The PDK used here is IHP SG13G2 with a modified .lib file: the timing, capacitance and power values were changed, while the .lef, .gds and wire RC files are unchanged. All results below are for the modified .lib, and differ from what the original PDK gives.

**config.mk**
```make
export PLATFORM = ihp-sg13g2
export DESIGN_NAME = bnn_input_loader_flat
export DESIGN_NICKNAME = d
export VERILOG_FILES = /design/src/rtl/bnn_input_loader_if.sv /design/src/rtl/bnn_input_loader.sv /design/src/flat_wrapper.sv
export SDC_FILE = /design/constraint.sdc
export NUM_CORES = 2
export LEC_CHECK = 0
export ABC_AREA = 1
export BUFFER_PORTS_ARGS = -buffer_cell sg13g2_buf_4
export CAP_MARGIN = 20
export CORE_ASPECT_RATIO = 1.75
export CORE_UTILIZATION = 40
export DETAILED_ROUTE_END_ITERATION = 16
export HOLD_SLACK_MARGIN = 0.08
export LIB_FILES = /design/modified/sg13g2_stdcell_typ_1p20V_25C.lib
export SLEW_MARGIN = 20
export SYNTH_ARGS = -nofsm -noshare
export SYNTH_HDL_FRONTEND = slang
export SYNTH_SLANG_ARGS = --single-unit
```
**constraint.sdc**
```tcl
create_clock -name clk -period 11.97 [get_ports clk]
set_input_delay 0.5985 -clock clk [delete_from_list [all_inputs] [get_ports clk]]
set_output_delay 0.5985 -clock clk [all_outputs]
set_load 0.01 [all_outputs]
```
**src/rtl/bnn_input_loader_if.sv**
```systemverilog
// Byte-port / array bus between the chip I/O side and the input loader.
//   state      : top FSM state (s_IDLE=0, s_LOAD=1, s_LAYER_1=2, ...)
//   data_in    : byte from the I/O port, qualified by data_valid
//   ready      : loader accepts a byte this cycle
//   pixels     : binary image, pixels[row][col]
//   weights    : first-layer kernel bits, weights[r][c][k]
//   load_done  : full image and kernel captured
//   checksum   : XOR of all bytes accepted in the current load
interface bnn_input_loader_if #(
    parameter int IMG_DIM = 28,
    parameter int BUS_W   = 8
);
    logic [2:0]                       state;
    logic [BUS_W-1:0]                 data_in;
    logic                             data_valid;
    logic                             ready;
    logic [IMG_DIM-1:0][IMG_DIM-1:0]  pixels;
    logic [2:0][2:0][7:0]             weights;
    logic                             load_done;
    logic [7:0]                       checksum;

    modport master (
        output state, data_in, data_valid,
        input  ready, pixels, weights, load_done, checksum
    );

    modport slave (
        input  state, data_in, data_valid,
        output ready, pixels, weights, load_done, checksum
    );
endinterface

```
**src/rtl/bnn_input_loader.sv**
```systemverilog
// Byte-serial loader for the binary image and first-layer kernel.
// While the top FSM sits in s_LOAD it accepts 9 kernel bytes followed by
// IMG_DIM*IMG_DIM/8 pixel bytes (LSB first, row-major), then raises
// load_done. Arrays are held after the load for the layer to consume.
// Ports:
//   clk  : system clock, rising edge
//   rst  : asynchronous, active-high reset
//   bus  : bnn_input_loader_if.slave (state, data_in/data_valid in;
//          ready, pixels, weights, load_done, checksum out)
module bnn_input_loader #(
    parameter int IMG_DIM     = 28,
    parameter int N_WGT_BYTES = 9,
    parameter int BUS_W       = 8
) (
    input  logic               clk,
    input  logic               rst,
    bnn_input_loader_if.slave  bus
);
    localparam int NPIX_BYTES = IMG_DIM * IMG_DIM / BUS_W;
    localparam int CNT_W      = $clog2(NPIX_BYTES > N_WGT_BYTES ? NPIX_BYTES : N_WGT_BYTES);
    localparam int RC_W       = $clog2(IMG_DIM);
    localparam logic [2:0] S_LOAD = 3'd1;

    typedef enum logic [1:0] {L_IDLE, L_WEIGHTS, L_PIXELS, L_DONE} lstate_t;

    lstate_t                         st, nxt;
    logic [CNT_W-1:0]                cnt;
    logic [RC_W-1:0]                 row, col;
    logic [1:0]                      wr, wc;
    logic [IMG_DIM-1:0][IMG_DIM-1:0] pix_q;
    logic [2:0][2:0][7:0]            wgt_q;
    logic [7:0]                      csum_q;
    logic                            ready, load_done;
    logic                            in_load, accept;
    logic                            last_w, last_p;

    // Target row/col for each bit of the current byte; entry BUS_W is the
    // start position of the next byte. A byte spans at most one row wrap
    // since BUS_W < IMG_DIM, so a compare-and-subtract replaces a divider.
    logic [RC_W-1:0] bit_row [BUS_W+1];
    logic [RC_W-1:0] bit_col [BUS_W+1];

    assign in_load = (bus.state == S_LOAD);
    assign accept  = ready & bus.data_valid & in_load;
    assign last_w  = (cnt == CNT_W'(N_WGT_BYTES - 1));
    assign last_p  = (cnt == CNT_W'(NPIX_BYTES - 1));

    // ---------------- FSM: state register ----------------
    always_ff @(posedge clk or posedge rst) begin
        if (rst) st <= L_IDLE;
        else     st <= nxt;
    end

    // ---------------- FSM: next state ----------------
    always_comb begin
        nxt = st;
        if (!in_load) begin
            nxt = L_IDLE;               // leaving s_LOAD always wins
        end else begin
            case (st)
                L_IDLE:    nxt = L_WEIGHTS;
                L_WEIGHTS: if (accept && last_w) nxt = L_PIXELS;
                L_PIXELS:  if (accept && last_p) nxt = L_DONE;
                L_DONE:    nxt = L_DONE;
                default:   nxt = L_IDLE;
            endcase
        end
    end

    // ---------------- FSM: outputs (state decode only) ----------------
    always_comb begin
        ready     = 1'b0;
        load_done = 1'b0;
        case (st)
            L_WEIGHTS, L_PIXELS: ready     = 1'b1;
            L_DONE:              load_done = 1'b1;
            default: ;
        endcase
    end

    // ---------------- bit placement ----------------
    always_comb begin
        bit_row = '{default: '0};
        bit_col = '{default: '0};
        for (int i = 0; i <= BUS_W; i++) begin
            if ({1'b0, col} + (RC_W+1)'(i) >= (RC_W+1)'(IMG_DIM)) begin
                bit_col[i] = RC_W'({1'b0, col} + (RC_W+1)'(i) - (RC_W+1)'(IMG_DIM));
                bit_row[i] = row + 1'b1;
            end else begin
                bit_col[i] = RC_W'({1'b0, col} + (RC_W+1)'(i));
                bit_row[i] = row;
            end
        end
    end

    // ---------------- datapath ----------------
    always_ff @(posedge clk or posedge rst) begin
        if (rst) begin
            cnt    <= '0;
            row    <= '0;
            col    <= '0;
            wr     <= '0;
            wc     <= '0;
            pix_q  <= '0;
            wgt_q  <= '0;
            csum_q <= '0;
        end else if (!in_load) begin
            // abort / out of load: position state cleared, arrays and checksum held
            cnt <= '0;
            row <= '0;
            col <= '0;
            wr  <= '0;
            wc  <= '0;
        end else if (st == L_IDLE) begin
            cnt    <= '0;
            row    <= '0;
            col    <= '0;
            wr     <= '0;
            wc     <= '0;
            csum_q <= '0;
        end else if (accept) begin
            csum_q <= csum_q ^ bus.data_in;
            if (st == L_WEIGHTS) begin
                wgt_q[wr][wc] <= bus.data_in;
                if (last_w) begin
                    cnt <= '0;
                end else begin
                    cnt <= cnt + 1'b1;
                end
                if (wc == 2'd2) begin
                    wc <= '0;
                    wr <= wr + 1'b1;
                end else begin
                    wc <= wc + 1'b1;
                end
            end else begin
                for (int i = 0; i < BUS_W; i++)
                    pix_q[bit_row[i]][bit_col[i]] <= bus.data_in[i];
                cnt <= cnt + 1'b1;
                row <= bit_row[BUS_W];
                col <= bit_col[BUS_W];
            end
        end
    end

    assign bus.ready     = ready;
    assign bus.load_done = load_done;
    assign bus.pixels    = pix_q;
    assign bus.weights   = wgt_q;
    assign bus.checksum  = csum_q;
endmodule

```
**src/flat_wrapper.sv**
```systemverilog
// flat-port wrapper written by rule: the top's interface ports become plain ports
module bnn_input_loader_flat 
#(
    parameter int IMG_DIM     = 28,
    parameter int N_WGT_BYTES = 9,
    parameter int BUS_W       = 8
)
  (clk, rst, bus_state, bus_data_in, bus_data_valid, bus_ready, bus_pixels, bus_weights, bus_load_done, bus_checksum);
  bnn_input_loader_if #(.IMG_DIM(IMG_DIM), .BUS_W(BUS_W)) bus_i ();
  input  logic clk;
  input  logic rst;
  input wire logic [$bits(bus_i.state)-1:0] bus_state;
  input wire logic [$bits(bus_i.data_in)-1:0] bus_data_in;
  input wire logic [$bits(bus_i.data_valid)-1:0] bus_data_valid;
  output wire logic [$bits(bus_i.ready)-1:0] bus_ready;
  output wire logic [$bits(bus_i.pixels)-1:0] bus_pixels;
  output wire logic [$bits(bus_i.weights)-1:0] bus_weights;
  output wire logic [$bits(bus_i.load_done)-1:0] bus_load_done;
  output wire logic [$bits(bus_i.checksum)-1:0] bus_checksum;
  assign bus_i.state = bus_state;
  assign bus_i.data_in = bus_data_in;
  assign bus_i.data_valid = bus_data_valid;
  assign bus_ready = bus_i.ready;
  assign bus_pixels = bus_i.pixels;
  assign bus_weights = bus_i.weights;
  assign bus_load_done = bus_i.load_done;
  assign bus_checksum = bus_i.checksum;
  bnn_input_loader #(.IMG_DIM(IMG_DIM), .N_WGT_BYTES(N_WGT_BYTES), .BUS_W(BUS_W)) u_core (.clk(clk), .rst(rst), .bus(bus_i));
endmodule
```
**ihp-sg13g2_excerpts/config.mk**
```make
# From ihp-sg13g2/config.mk (excerpt)
# A value set with ?= is a default, which the design's own settings replace.
export DONT_USE_CELLS += \
sg13g2_lgcp_1 \
sg13g2_sighold \
sg13g2_slgcp_1 \
sg13g2_dfrbp_2
export CORE_MARGIN ?= 17.5
export PLACE_DENSITY ?= 0.65
export MIN_ROUTING_LAYER    ?= Metal2
export MAX_ROUTING_LAYER    ?= Metal5
```
**ihp-sg13g2_excerpts/tech.lef**
```lef
# From ihp-sg13g2/lef/sg13g2_tech.lef (excerpt)
LAYER Metal1
  TYPE ROUTING ;
  DIRECTION HORIZONTAL ;
  PITCH 0.42 ;
  WIDTH 0.16 ;
END Metal1
LAYER Metal2
  TYPE ROUTING ;
  DIRECTION VERTICAL ;
  PITCH 0.48 ;
  WIDTH 0.20 ;
END Metal2
LAYER Metal3
  TYPE ROUTING ;
  DIRECTION HORIZONTAL ;
  PITCH 0.42 ;
  WIDTH 0.20 ;
END Metal3
LAYER Metal4
  TYPE ROUTING ;
  DIRECTION VERTICAL ;
  PITCH 0.48 ;
  WIDTH 0.20 ;
END Metal4
LAYER Metal5
  TYPE ROUTING ;
  DIRECTION HORIZONTAL ;
  PITCH 0.42 ;
  WIDTH 0.20 ;
END Metal5
# From ihp-sg13g2/lef/sg13g2_stdcell.lef (excerpt)
SITE CoreSite
  CLASS CORE ;
  SIZE 0.48 BY 3.78 ;
END CoreSite
```
**ihp-sg13g2_excerpts/setRC.tcl**
```tcl
# From ihp-sg13g2/setRC.tcl (excerpt)
# kohm/um and pF/um, for estimates until the routed wires are extracted.
set_layer_rc -layer Metal2 -resistance 2.53519E-03 -capacitance 1.69121E-04
set_layer_rc -layer Metal3 -resistance 1.54329E-03 -capacitance 1.82832E-04
set_layer_rc -layer Metal4 -resistance 6.31424E-04 -capacitance 1.66454E-04
set_layer_rc -layer Metal5 -resistance 6.84051E-04 -capacitance 8.57431E-05
set_wire_rc -signal -resistance 2.07259E-03 -capacitance 1.73072E-04
set_wire_rc -clock -resistance 2.48603E-03 -capacitance 1.44812E-04
```
**ihp-sg13g2_excerpts/modified/cells.lib**
```liberty
/* modified .lib (not the original values) */
/* Excerpt of the modified library that the flow read. Cells: for some kinds of gate, the type with
   the most total area after synthesis. It also covers part of the worst setup path after synthesis.
   Delay tables are given for some arcs of that path, cut to the rows and columns near its slews and
   loads. Further tables are examples, with their first few index points only. Other cells,
   attributes and tables are omitted. */
/* /design/modified/sg13g2_stdcell_typ_1p20V_25C.lib (modified) */
library (sg13g2_stdcell_typ_1p20V_25C) {
  delay_model : table_lookup;
  capacitive_load_unit (1,pf);
  leakage_power_unit : "1pW";
  time_unit : "1ns";
  voltage_unit : "1V";
  input_threshold_pct_fall : 50;
  input_threshold_pct_rise : 50;
  nom_voltage : 1.2;
  output_threshold_pct_fall : 50;
  output_threshold_pct_rise : 50;
  slew_lower_threshold_pct_fall : 20;
  slew_lower_threshold_pct_rise : 20;
  slew_upper_threshold_pct_fall : 80;
  slew_upper_threshold_pct_rise : 80;
  power_lut_template (POWER_7x7ds1) {
    variable_1 : input_transition_time;
    variable_2 : total_output_net_capacitance;
  }
  lu_table_template (TIMING_DELAY_7x7ds1) {
    variable_1 : input_net_transition;
    variable_2 : total_output_net_capacitance;
  }
  power_lut_template (passive_POWER_7x1ds1) {
    variable_1 : input_transition_time;
  }
  cell (sg13g2_a21oi_1) {
    area : 9.072;
    cell_leakage_power : 62.9624;
    pin (Y) {
      direction : "output";
      function : "!((A1*A2)+B1)";
      timing () {
        related_pin : "A1";
        timing_sense : negative_unate;
        timing_type : combinational;
        cell_rise (TIMING_DELAY_7x7ds1) {
          index_1 ("0.0186, 0.0966, 0.174");
          index_2 ("0.001, 0.0234, 0.039");
          values ( \
            "0.0431574, 0.164407, 0.247237", \
            "0.066836, 0.194269, 0.277489", \
            "0.0797977, 0.219376, 0.303655" \
          );
        }
      }
    }
    pin (A1) {
      direction : "input";
      capacitance : 0.00449074;
    }
    pin (A2) {
      direction : "input";
      capacitance : 0.00454374;
    }
    pin (B1) {
      direction : "input";
      capacitance : 0.00428865;
    }
  }
  cell (sg13g2_and3_1) {
    area : 12.7008;
    cell_leakage_power : 87.9972;
    pin (X) {
      direction : "output";
      function : "(A*B*C)";
      timing () {
        related_pin : "A";
        timing_sense : positive_unate;
        timing_type : combinational;
        cell_rise (TIMING_DELAY_7x7ds1) {
          index_1 ("0.0186, 0.0966, 0.174");
          index_2 ("0.001, 0.0234, 0.039");
          values ( \
            "0.0458492, 0.0844091, 0.10683", \
            "0.062067, 0.100887, 0.123455", \
            "0.073873, 0.113476, 0.136055" \
          );
        }
      }
    }
    pin (A) {
      direction : "input";
      capacitance : 0.00268786;
    }
    pin (B) {
      direction : "input";
      capacitance : 0.00266527;
    }
    pin (C) {
      direction : "input";
      capacitance : 0.00267383;
    }
  }
  cell (sg13g2_buf_1) {
    area : 7.2576;
    cell_leakage_power : 87.1504;
    pin (X) {
      direction : "output";
      function : "A";
      timing () {
        related_pin : "A";
        timing_sense : positive_unate;
        timing_type : combinational;
        cell_fall (TIMING_DELAY_7x7ds1) {
          index_1 ("0.0186, 0.0966");
          index_2 ("0.039, 0.0648, 0.108");
          values ( \
            "0.071387, 0.100084, 0.148073", \
            "0.0885425, 0.117263, 0.165258" \
          );
        }
      }
    }
    pin (A) {
      direction : "input";
      capacitance : 0.00332718;
    }
  }
  cell (sg13g2_dfrbpq_1) {
    area : 48.9888;
    cell_leakage_power : 229.732;
    pin (Q) {
      direction : "output";
      function : "IQ";
      timing () {
        related_pin : "CLK";
        timing_sense : non_unate;
        timing_type : rising_edge;
        cell_rise (TIMING_DELAY_7x7ds1) {
          index_1 ("0.0186, 0.0966");
          index_2 ("0.001, 0.0234, 0.039");
          values ( \
            "0.0890978, 0.126287, 0.150977", \
            "0.110513, 0.14803, 0.172786" \
          );
        }
      }
    }
    pin (CLK) {
      direction : "input";
      capacitance : 0.0034344;
      internal_power () {
        rise_power (passive_POWER_7x1ds1) {
          index_1 ("0.0186, 0.0966");
          values ( \
            "0.0202156, 0.0195087" \
          );
        }
      }
    }
    pin (D) {
      direction : "input";
      capacitance : 0.00176033;
    }
    pin (RESET_B) {
      direction : "input";
      capacitance : 0.00630746;
    }
    ff (IQ,IQN) {
      clear : "RESET_B'";
      clocked_on : "CLK";
      next_state : "D";
    }
  }
  cell (sg13g2_inv_1) {
    area : 5.4432;
    cell_leakage_power : 41.5821;
    pin (Y) {
      direction : "output";
      function : "!(A)";
      timing () {
        related_pin : "A";
        timing_sense : negative_unate;
        timing_type : combinational;
        cell_fall (TIMING_DELAY_7x7ds1) {
          index_1 ("0.0186, 0.0966");
          index_2 ("0.001, 0.0234, 0.039");
          values ( \
            "0.0107373, 0.03896, 0.0575683", \
            "0.0214295, 0.063639, 0.0839603" \
          );
        }
      }
    }
    pin (A) {
      direction : "input";
      capacitance : 0.00283878;
    }
  }
  cell (sg13g2_mux2_1) {
    area : 18.144;
    cell_leakage_power : 125.633;
    pin (X) {
      direction : "output";
      function : "(!S*A0)+(S*A1)";
      timing () {
        related_pin : "A0";
        timing_sense : positive_unate;
        timing_type : combinational;
        cell_rise (TIMING_DELAY_7x7ds1) {
          index_1 ("0.0186, 0.0966");
          index_2 ("0.001, 0.0234, 0.039");
          values ( \
            "0.0404365, 0.076582, 0.0993018", \
            "0.0586134, 0.0949291, 0.117698" \
          );
        }
      }
    }
    pin (A0) {
      direction : "input";
      capacitance : 0.00278055;
    }
    pin (A1) {
      direction : "input";
      capacitance : 0.00288461;
    }
    pin (S) {
      direction : "input";
      capacitance : 0.00505031;
    }
  }
  cell (sg13g2_nand2_1) {
    area : 7.2576;
    cell_leakage_power : 38.1854;
    pin (Y) {
      direction : "output";
      function : "!(A*B)";
      timing () {
        related_pin : "A";
        timing_sense : negative_unate;
        timing_type : combinational;
        cell_rise (TIMING_DELAY_7x7ds1) {
          index_1 ("0.0186, 0.0966, 0.174");
          index_2 ("0.001, 0.0234");
          values ( \
            "0.0129493, 0.0495104", \
            "0.0249122, 0.0738224", \
            "0.0308822, 0.0930856" \
          );
        }
        cell_fall (TIMING_DELAY_7x7ds1) {
          index_1 ("0.0186, 0.0966");
          index_2 ("0.001, 0.0234, 0.039");
          values ( \
            "0.0171851, 0.0707609, 0.107093", \
            "0.0301708, 0.0943914, 0.131201" \
          );
        }
      }
      internal_power () {
        related_pin : "B";
        rise_power (POWER_7x7ds1) {
          index_1 ("0.0186, 0.0966");
          index_2 ("0.001, 0.0234, 0.039");
          values ( \
            "0.00262787, 0.00282663, 0.00279338", \
            "0.00242235, 0.00264324, 0.00265024" \
          );
        }
      }
    }
    pin (A) {
      direction : "input";
      capacitance : 0.00346312;
    }
    pin (B) {
      direction : "input";
      capacitance : 0.00357374;
    }
  }
  cell (sg13g2_nor2_1) {
    area : 7.2576;
    cell_leakage_power : 38.1448;
    pin (Y) {
      direction : "output";
      function : "!(A+B)";
      timing () {
        related_pin : "A";
        timing_sense : negative_unate;
        timing_type : combinational;
        cell_rise (TIMING_DELAY_7x7ds1) {
          index_1 ("0.0966, 0.174");
          index_2 ("0.001, 0.0234");
          values ( \
            "0.0341175, 0.106101", \
            "0.0408034, 0.120222" \
          );
        }
      }
      internal_power () {
        related_pin : "B";
        rise_power (POWER_7x7ds1) {
          index_1 ("0.0186, 0.0966, 0.174");
          index_2 ("0.001, 0.0234");
          values ( \
            "0.0029629, 0.00351708", \
            "0.00285225, 0.00318111", \
            "0.00305664, 0.00315177" \
          );
        }
      }
    }
    pin (A) {
      direction : "input";
      capacitance : 0.00419614;
    }
    pin (B) {
      direction : "input";
      capacitance : 0.0040283;
    }
  }
  cell (sg13g2_nor2_2) {
    area : 10.8864;
    pin (Y) {
      direction : "output";
      function : "!(A+B)";
      timing () {
        related_pin : "B";
        timing_sense : negative_unate;
        timing_type : combinational;
        cell_rise (TIMING_DELAY_7x7ds1) {
          index_1 ("0.0186, 0.0966");
          index_2 ("0.001, 0.0234, 0.039");
          values ( \
            "0.0161517, 0.0516449, 0.075387", \
            "0.0268241, 0.0692858, 0.093561" \
          );
        }
      }
    }
    pin (A) {
      direction : "input";
      capacitance : 0.00800858;
    }
    pin (B) {
      direction : "input";
      capacitance : 0.00773396;
    }
  }
  cell (sg13g2_nor3_1) {
    area : 9.072;
    pin (Y) {
      direction : "output";
      function : "!(A+B+C)";
      timing () {
        related_pin : "C";
        timing_sense : negative_unate;
        timing_type : combinational;
        cell_rise (TIMING_DELAY_7x7ds1) {
          index_1 ("0.0186, 0.0966, 0.174");
          index_2 ("0.001, 0.0234");
          values ( \
            "0.0285844, 0.13307", \
            "0.0415626, 0.148366", \
            "0.0501268, 0.164136" \
          );
        }
      }
    }
    pin (A) {
      direction : "input";
      capacitance : 0.00415515;
    }
    pin (B) {
      direction : "input";
      capacitance : 0.00417072;
    }
    pin (C) {
      direction : "input";
      capacitance : 0.00400029;
    }
  }
  cell (sg13g2_o21ai_1) {
    area : 9.072;
    cell_leakage_power : 58.2544;
    pin (Y) {
      direction : "output";
      function : "!((A1+A2)*B1)";
      timing () {
        related_pin : "A1";
        timing_sense : negative_unate;
        timing_type : combinational;
        cell_rise (TIMING_DELAY_7x7ds1) {
          index_1 ("0.0186, 0.0966");
          index_2 ("0.001, 0.0234");
          values ( \
            "0.0481259, 0.161011", \
            "0.0686508, 0.184343" \
          );
        }
      }
    }
    pin (A1) {
      direction : "input";
      capacitance : 0.00411329;
    }
    pin (A2) {
      direction : "input";
      capacitance : 0.00407553;
    }
    pin (B1) {
      direction : "input";
      capacitance : 0.00391575;
    }
  }
  cell (sg13g2_xnor2_1) {
    area : 14.5152;
    cell_leakage_power : 132.442;
    pin (Y) {
      direction : "output";
      function : "!(A^B)";
      timing () {
        related_pin : "A";
        timing_sense : non_unate;
        timing_type : combinational;
        cell_rise (TIMING_DELAY_7x7ds1) {
          index_1 ("0.0186, 0.0966, 0.174");
          index_2 ("0.001, 0.0234, 0.039");
          values ( \
            "0.027742, 0.0950716, 0.140937", \
            "0.0417883, 0.111477, 0.157528", \
            "0.0505141, 0.125647, 0.172096" \
          );
        }
      }
    }
    pin (A) {
      direction : "input";
      capacitance : 0.0075332;
    }
    pin (B) {
      direction : "input";
      capacitance : 0.00681834;
    }
  }
}
```
Results with the modified .lib:
==> Word level (Yosys, flattened, before mapping) <==
Index checks and enable logic that the tools add are counted.
{ "word_totals": {"reg_bits": 887, "out_inout_bits": 866} }
{ "classes": {"n_addsub": 21, "magnitude_cmp": 45, "n_eq_ne": 14, "muxes": 94, "bitwise": 5, "reduce_logical": 31} }
{ "op_table": {"columns": ["op", "count"], "rows": [
  ["$bwmux 784", 8],
  ["$demux 28 s5", 8],
  ["$mux 28", 8],
  ["$mux 5", 26],
  ["$lt 5x6->1 const B", 16],
  ["$ge 5x1->1 const B", 16],
  ["$bwmux 72", 1],
  ["$demux 24 s2", 1],
  ["$ge 6x5->1 const B", 8],
  ["$sub 5x5->5 const B", 9],
  ["$demux 1 s5", 8],
  ["$mux 7", 5],
  ["$mux 2", 13],
  ["$add 5x3->6 const B", 4],
  ["$mux 24", 1],
  ["$mux 8", 3],
  ["$ne 3x3->1 const B", 7],
  ["$logic_and 1x1->1", 20],
  ["$demux 8 s2", 1],
  ["$add 5x2->6 const B", 2],
  ["$mux 1", 10],
  ["$pmux 2 s4", 1],
  ["$reduce_and 2->1", 4],
  ["$reduce_and 4->1", 2],
  ["20 further kinds", 28]
]} }

==> Depth between registers and ports, before layout <==
{ "depth": {"word_depth": 16, "depth_mapped": 20} }

==> Worst setup path before layout <==
No wires, ideal clock.
{ "synth_path": {"path_type": "input port to flip-flop", "startpoint": "input port bus_state[0]", "endpoint": "register u_core.pix_q, in the netlist u_core.bus.pixels[140]", "t_arrival_ps": 1176, "required_time_ps": 11906, "setup_slack_ps": 10730, "cell_stages": 11, "path_buffers": 3, "cell_sequence": "inv_1 > nor3_1 > nand2b_1 > nor2_2 > inv_1 > buf_4 > buf_2 > buf_1 > nor2_1 > nand2_1 > nand2_1"} }
{ "synth_between": {"elab_chain_len": 3} }
{ "synth_lines": {"columns": ["element", "line", "text"], "rows": [
  ["from (decl)", "flat_wrapper.sv:12", "input wire logic [$bits(bus_i.state)-1:0] bus_state;"],
  ["$eq 3x1->1 *", "bnn_input_loader.sv:43", "assign in_load = (bus.state == S_LOAD);"],
  ["$and 1x1->1", "bnn_input_loader.sv:44", "assign accept = ready & bus.data_valid & in_load;"],
  ["$reduce_and 4->1 (no line) *", null, null],
  ["to (signal, indexed assignment)", "bnn_input_loader.sv:138", "pix_q[bit_row[i]][bit_col[i]] <= bus.data_in[i];"],
  ["to (decl)", "bnn_input_loader.sv:30", "logic [IMG_DIM-1:0][IMG_DIM-1:0] pix_q;"]
]} }
Mark *: on every way between the ends. The rest lies on a longest branch, timed or not.
A chain may end at the register's enable or synchronous reset.

==> Worst setup path after layout <==
{ "layout_path": {"startpoint": "input port bus_state[0]", "endpoint": "register u_core.pix_q, in the netlist u_core.bus.pixels[223]"} }
Same word-level chain as after synthesis.

==> Use of the excerpt's cells after synthesis <==
{ "synth_cell_usage": {"columns": ["cell_type", "count", "area_um2"], "rows": [
  ["dfrbpq_1", 885, 43355.1],
  ["nand2_1", 4300, 31207.7],
  ["nor2_1", 339, 2460.3],
  ["buf_1", 250, 1814.4],
  ["o21ai_1", 168, 1524.1],
  ["nor2_2", 116, 1262.8],
  ["inv_1", 186, 1012.4],
  ["nor3_1", 49, 444.5],
  ["a21oi_1", 47, 426.4],
  ["and3_1", 9, 114.3],
  ["mux2_1", 2, 36.3],
  ["xnor2_1", 2, 29.0],
  ["other types (16)", 777, 7803.7],
  ["all cells", 7130, 91491.1]
]} }

==> Slew, load and delay along the worst setup path after synthesis <==
No wires, ideal clock.
{ "synth_path_start": {"path_type": "input port to flip-flop", "port_arrival_ns": 0.5985} }
{ "synth_arcs": {"columns": ["cell_type", "arc", "edge_in_out", "input_slew_ns", "output_load_pF", "cell_delay_ns"], "rows": [
  ["inv_1", "A->Y", "rise->fall", 0.0000, 0.0039, 0.0114],
  ["nor3_1", "C->Y", "fall->rise", 0.0082, 0.0141, 0.0878],
  ["nand2b_1", "B->Y", "rise->fall", 0.1097, 0.0118, 0.0663],
  ["nor2_2", "B->Y", "fall->rise", 0.0502, 0.0138, 0.0424],
  ["inv_1", "A->Y", "rise->fall", 0.0409, 0.0052, 0.0198],
  ["buf_4", "A->X", "fall->fall", 0.0144, 0.0301, 0.0403],
  ["buf_2", "A->X", "fall->fall", 0.0187, 0.0711, 0.0750],
  ["buf_1", "A->X", "fall->fall", 0.0589, 0.0654, 0.1096],
  ["nor2_1", "A->Y", "fall->rise", 0.1028, 0.0140, 0.0770],
  ["nand2_1", "A->Y", "rise->fall", 0.0714, 0.0034, 0.0325],
  ["nand2_1", "A->Y", "fall->rise", 0.0238, 0.0018, 0.0150]
]} }
{ "synth_capture": {"t_arrival_ns": 1.1756, "required_time_ns": 11.9056, "setup_slack_ns": 10.7300} }

Results with the modified .lib:
==> run_results.csv <==
group,metric,value,unit
run_status,status,"complete, but fails checks",
run_status,violations_in_the_final_reports,"max-fanout violations",
timing,max_clock_freq,494,MHz
drt,detail_route.wirelength,302000,µm
floorplan,die_height,668,µm
critical_path,cp_data_required_time,12.12,ns
yosys,seq_area_frac_synth,47.4,%
power_and_ir_drop,power_leakage,4750,nW
timing,number_of_max_fanout_violations_in_the_final_report,1,
finish,layout.area.seq,43400,µm²
critical_path,cpMaxStageDelayCell,"sg13g2_buf_1",
yosys,synthesis.area_per_instance,12.8,µm²
yosys,number_of_warnings_reported_in_the_yosys_synthesis_log,1,
timing,hold_viol,0,
critical_path,setup.worst_path.end_class,"flip-flop",
drt,dr.pass1.iters,5,
global_route,total_grt_overflow,0,
timing,fin_crit,2.02,ns
critical_path,critical_path_peak_fanout,8,
critical_path,cell_by_cell_listing_of_the_critical_path,"buf_4 -> inv_1 -> nor3_1 -> nand2b_1 -> nor2_2 -> buf_1 -> buf_1 -> buf_1 -> buf_1 -> buf_1 -> buf_1 -> buf_1 -> nand2_2 -> inv_1 -> nand2_1 -> nand2_1",
critical_path,timing.critical_path.mode_cell,"sg13g2_buf_1",
finish,drive_gt1_share,16.6,%
clock_network,cts-resized-gates,0,
power_and_ir_drop,relative_contribution_of_combinational_cells_to_total_power,1.8,%
power_and_ir_drop,ir_drop,4.28,mV
place,dpl.hpwl,247000,µm
floorplan,placement_rows,167,
yosys,synth_nets,7144,
timing,maxSlewHeadroom,79.5,%
global_route,initial_antenna_violation_count,1,
power_and_ir_drop,netSwitchingPower,1.25,mW
timing,fin_tns_setup,0,ns
critical_path,cp_slowest_stage_delay,0.17,ns
floorplan,tapCellCount,0,
critical_path,critPathKind,"in2reg",
yosys,yosysMostFrequentCell,"sg13g2_nand2_1",
finish,postLayoutCellArea,111000,µm²
clock_network,tritoncts,"built",
finish,fin_nets,8357,
place,place_area,105000,µm²
floorplan,initial_core_utilization,40.2,%
critical_path,timing.reg2reg.worst_path_depth,14,
clock_network,cts-hold-fix-buffers,0,
timing,grt_setup_unrepaired,"no",
floorplan,io-pin-count,880,
drt,vias_per_cell,6.16,
clock_network,insertion_delay_of_the_later_clocked_pin_in_the_worst_skew_pair,0.25,ns
clock_network,cts_post_setup_buffers_inserted,0,
yosys,mappedNetlistArea,91500,µm²
clock_network,cts.htree.levels,4,
yosys,synth.ff_latch_count,885,
global_route,grtUsageTotal,14.4,%
floorplan,floorplan.die_area,265000,µm²
run,max_cap_violations,0,
drt,wire_per_inst,36.2,µm
power_and_ir_drop,p_int,9.69,mW
timing,setup_violations,0,
yosys,synth_top_area_cell,"sg13g2_dfrbpq_1",
finish,num-fill-cells,13700,
drt,detail-route-antenna-nets,0,
global_route,grt_max_degree,17,
finish,area.growth.synth_to_final,21.2,%
yosys,synth_commonest_cells,"sg13g2_nand2_1 (4,300), sg13g2_dfrbpq_1 (885), sg13g2_nor2_1 (339)",
timing,timing.final.max_slew_violations,0,
place,number_of_buffer_cells_added_on_primary_ports,879,
drt,drt_drc_violations_left,0,
clock_network,max-clock-path-buffers,3,
power_and_ir_drop,power_density,98.8,nW/µm²
clock_network,count_of_clock_tree_sinks,885,
worst_hold_path,whs_path_depth,2,
timing,clock_skew,0.0662,ns
critical_path,crit_start_category,"input port",
yosys,commonest_register_cell_after_synthesis,"sg13g2_dfrbpq_1",
drt,routed-via-count,51400,
clock_network,cts-root-buf,"sg13g2_buf_16",
yosys,syn-instance-count,7130,
yosys,netlist_top_cells_area,"sg13g2_dfrbpq_1 (47%), sg13g2_nand2_1 (34%), sg13g2_nor2_1 (2.7%)",
power_and_ir_drop,seqPwrFrac,67.5,%
finish,area_of_combinational_cells_with_multiple_inputs,42600,µm²
yosys,synth_top_cell_area_share,47.4,%
floorplan,coreArea,228000,µm²
power_and_ir_drop,share_clk_of_total_power,30.8,%
clock_network,clk_transition_reported_paths,0.01,ns
worst_hold_path,hold_class,"reg2reg",
global_route,grt_pass1_vias,48500,
global_route,grt_first_pass_wirelength,422000,µm
floorplan,die-width,397,µm
power_and_ir_drop,power,10.9,mW
yosys,synth_cell_type_count,28,
place,place.gp.congestion,0.604,
clock_network,cts-buffers-inserted,128,
power_and_ir_drop,sw_ratio,11.4,%
timing,fin_crit_sh,16.9,%
drt,first_iter_violations,3678,
finish,diodes_inserted,0,
critical_path,critical_path_arrival,2.17,ns
timing,timing_worst_slew_pin_value,0.513,ns
[state kept, by name, indices dropped and copies added (netlist names), 3 cells and up]
| name | cells |
|---|---|
| u_core.bus.weights | 72 |
| u_core.col | 3 |
| u_core.bus.pixels | 784 |
| u_core.row | 5 |
| u_core.cnt | 7 |
| u_core.bus.checksum | 8 |
[final timing paths]
check	from	end	slack, ns
setup / recovery	bus_state[0]	u_core.bus.pixels[223]	9.95
hold / removal	u_core.bus.pixels[358]	u_core.bus.pixels[358]	0.16
setup reg to reg	u_core.col[4]	u_core.bus.pixels[142]	10.21
hold reg to reg	u_core.bus.pixels[358]	u_core.bus.pixels[358]	0.16
max in group asynchronous	rst	u_core.bus.pixels[769]	10.15
min in group asynchronous	rst	u_core.bus.pixels[464]	0.60
[cells in the final DEF (no fill, tap or decap)]
| cell type | Yosys | routed |
|---|---|---|
| sg13g2_nand2_1 | 4300 | 4300 |
| sg13g2_and3_1 | 9 | 9 |
| sg13g2_buf_4 | 52 | 879 |
| sg13g2_a21o_1 | 1 | 1 |
| sg13g2_o21ai_1 | 168 | 168 |
| sg13g2_dfrbpq_1 | 885 | 885 |
| sg13g2_nor3_1 | 49 | 49 |
| sg13g2_nor2b_2 | 5 | 5 |
| sg13g2_nor2_1 | 339 | 339 |
| sg13g2_a21oi_1 | 47 | 47 |
| sg13g2_a22oi_1 | 1 | 1 |
| sg13g2_nand4_1 | 36 | 36 |
| sg13g2_a21oi_2 | 2 | 2 |
| sg13g2_nand2b_1 | 14 | 14 |
| sg13g2_nor3_2 | 13 | 13 |
| sg13g2_nor4_1 | 14 | 14 |
| sg13g2_inv_4 | 7 | 8 |
| sg13g2_nor2b_1 | 18 | 18 |
| sg13g2_xnor2_1 | 2 | 2 |
| sg13g2_buf_1 | 250 | 631 |
| sg13g2_nand2_2 | 147 | 147 |
| sg13g2_buf_16 | 0 | 129 |
| sg13g2_inv_2 | 87 | 87 |
| sg13g2_nand3_1 | 255 | 255 |
| sg13g2_inv_1 | 186 | 186 |
| sg13g2_mux2_1 | 2 | 2 |
| sg13g2_nor2_2 | 116 | 116 |
[area by class of cell]
type | count | share of cell area (%)
Sequential cell | 885 | 39.1
Clock inverter | 1 | 0.00982
Clock buffer | 129 | 5.28
Inverter | 280 | 1.55
Timing Repair Buffer | 1510 | 15.6
Multi-Input combinational cell | 5538 | 38.4
[power by group through the flow]
stage	combinational, mW	sequential, mW	clock (mW)
CTS	0.193	7.39	3.37
floorplan	0.0960	7.63	0
global route	0.208	7.38	3.49
finish	0.194	7.39	3.37
global placement	0.192	7.42	0
detailed placement	0.193	7.42	0
[routing by layer]
metal | global-route usage (%) | routed length, µm | up-vias
Metal5 | 0 | 118 | -
Metal4 | 1.94 | 23800 | 16
Metal3 | 21.6 | 128000 | 2137
Metal2 | 35.6 | 150000 | 24400
Metal1 | - | - | 24900
[kinds of logic (layout without fill, tap and decap cells)]
kind of cell,after synthesis,in the layout,share of synthesized area [%]
simple gates,5315,5315,44.3
xor+xnor,2,2,0.0317
compound gates,219,219,2.19
flops,885,885,47.4
buf+inv,707,1920,6.07
mux,2,2,0.0397
[through the flow]
step           hold slack (ns)  setup WS, ns  utilization (%)  instances
4_1_cts                  0.135         10.11             48.7       8343
3_3_place_gp             0.158          9.74             46.1       8213
5_1_grt                  0.167          9.99             48.7       8343
6_report                 0.161          9.95             48.7       8343
3_5_place_dp             0.159          9.72             46.1       8213
2_1_floorplan            0.160          2.00                -       7130
[worst max-delay path: cells and delay by family]
family / cells / cell delay (ns)
AND/OR/NAND/NOR: 6 / 0.50
buffers and inverters: 10 / 1.05
Note: power is estimated with default switching activity, not from simulation.
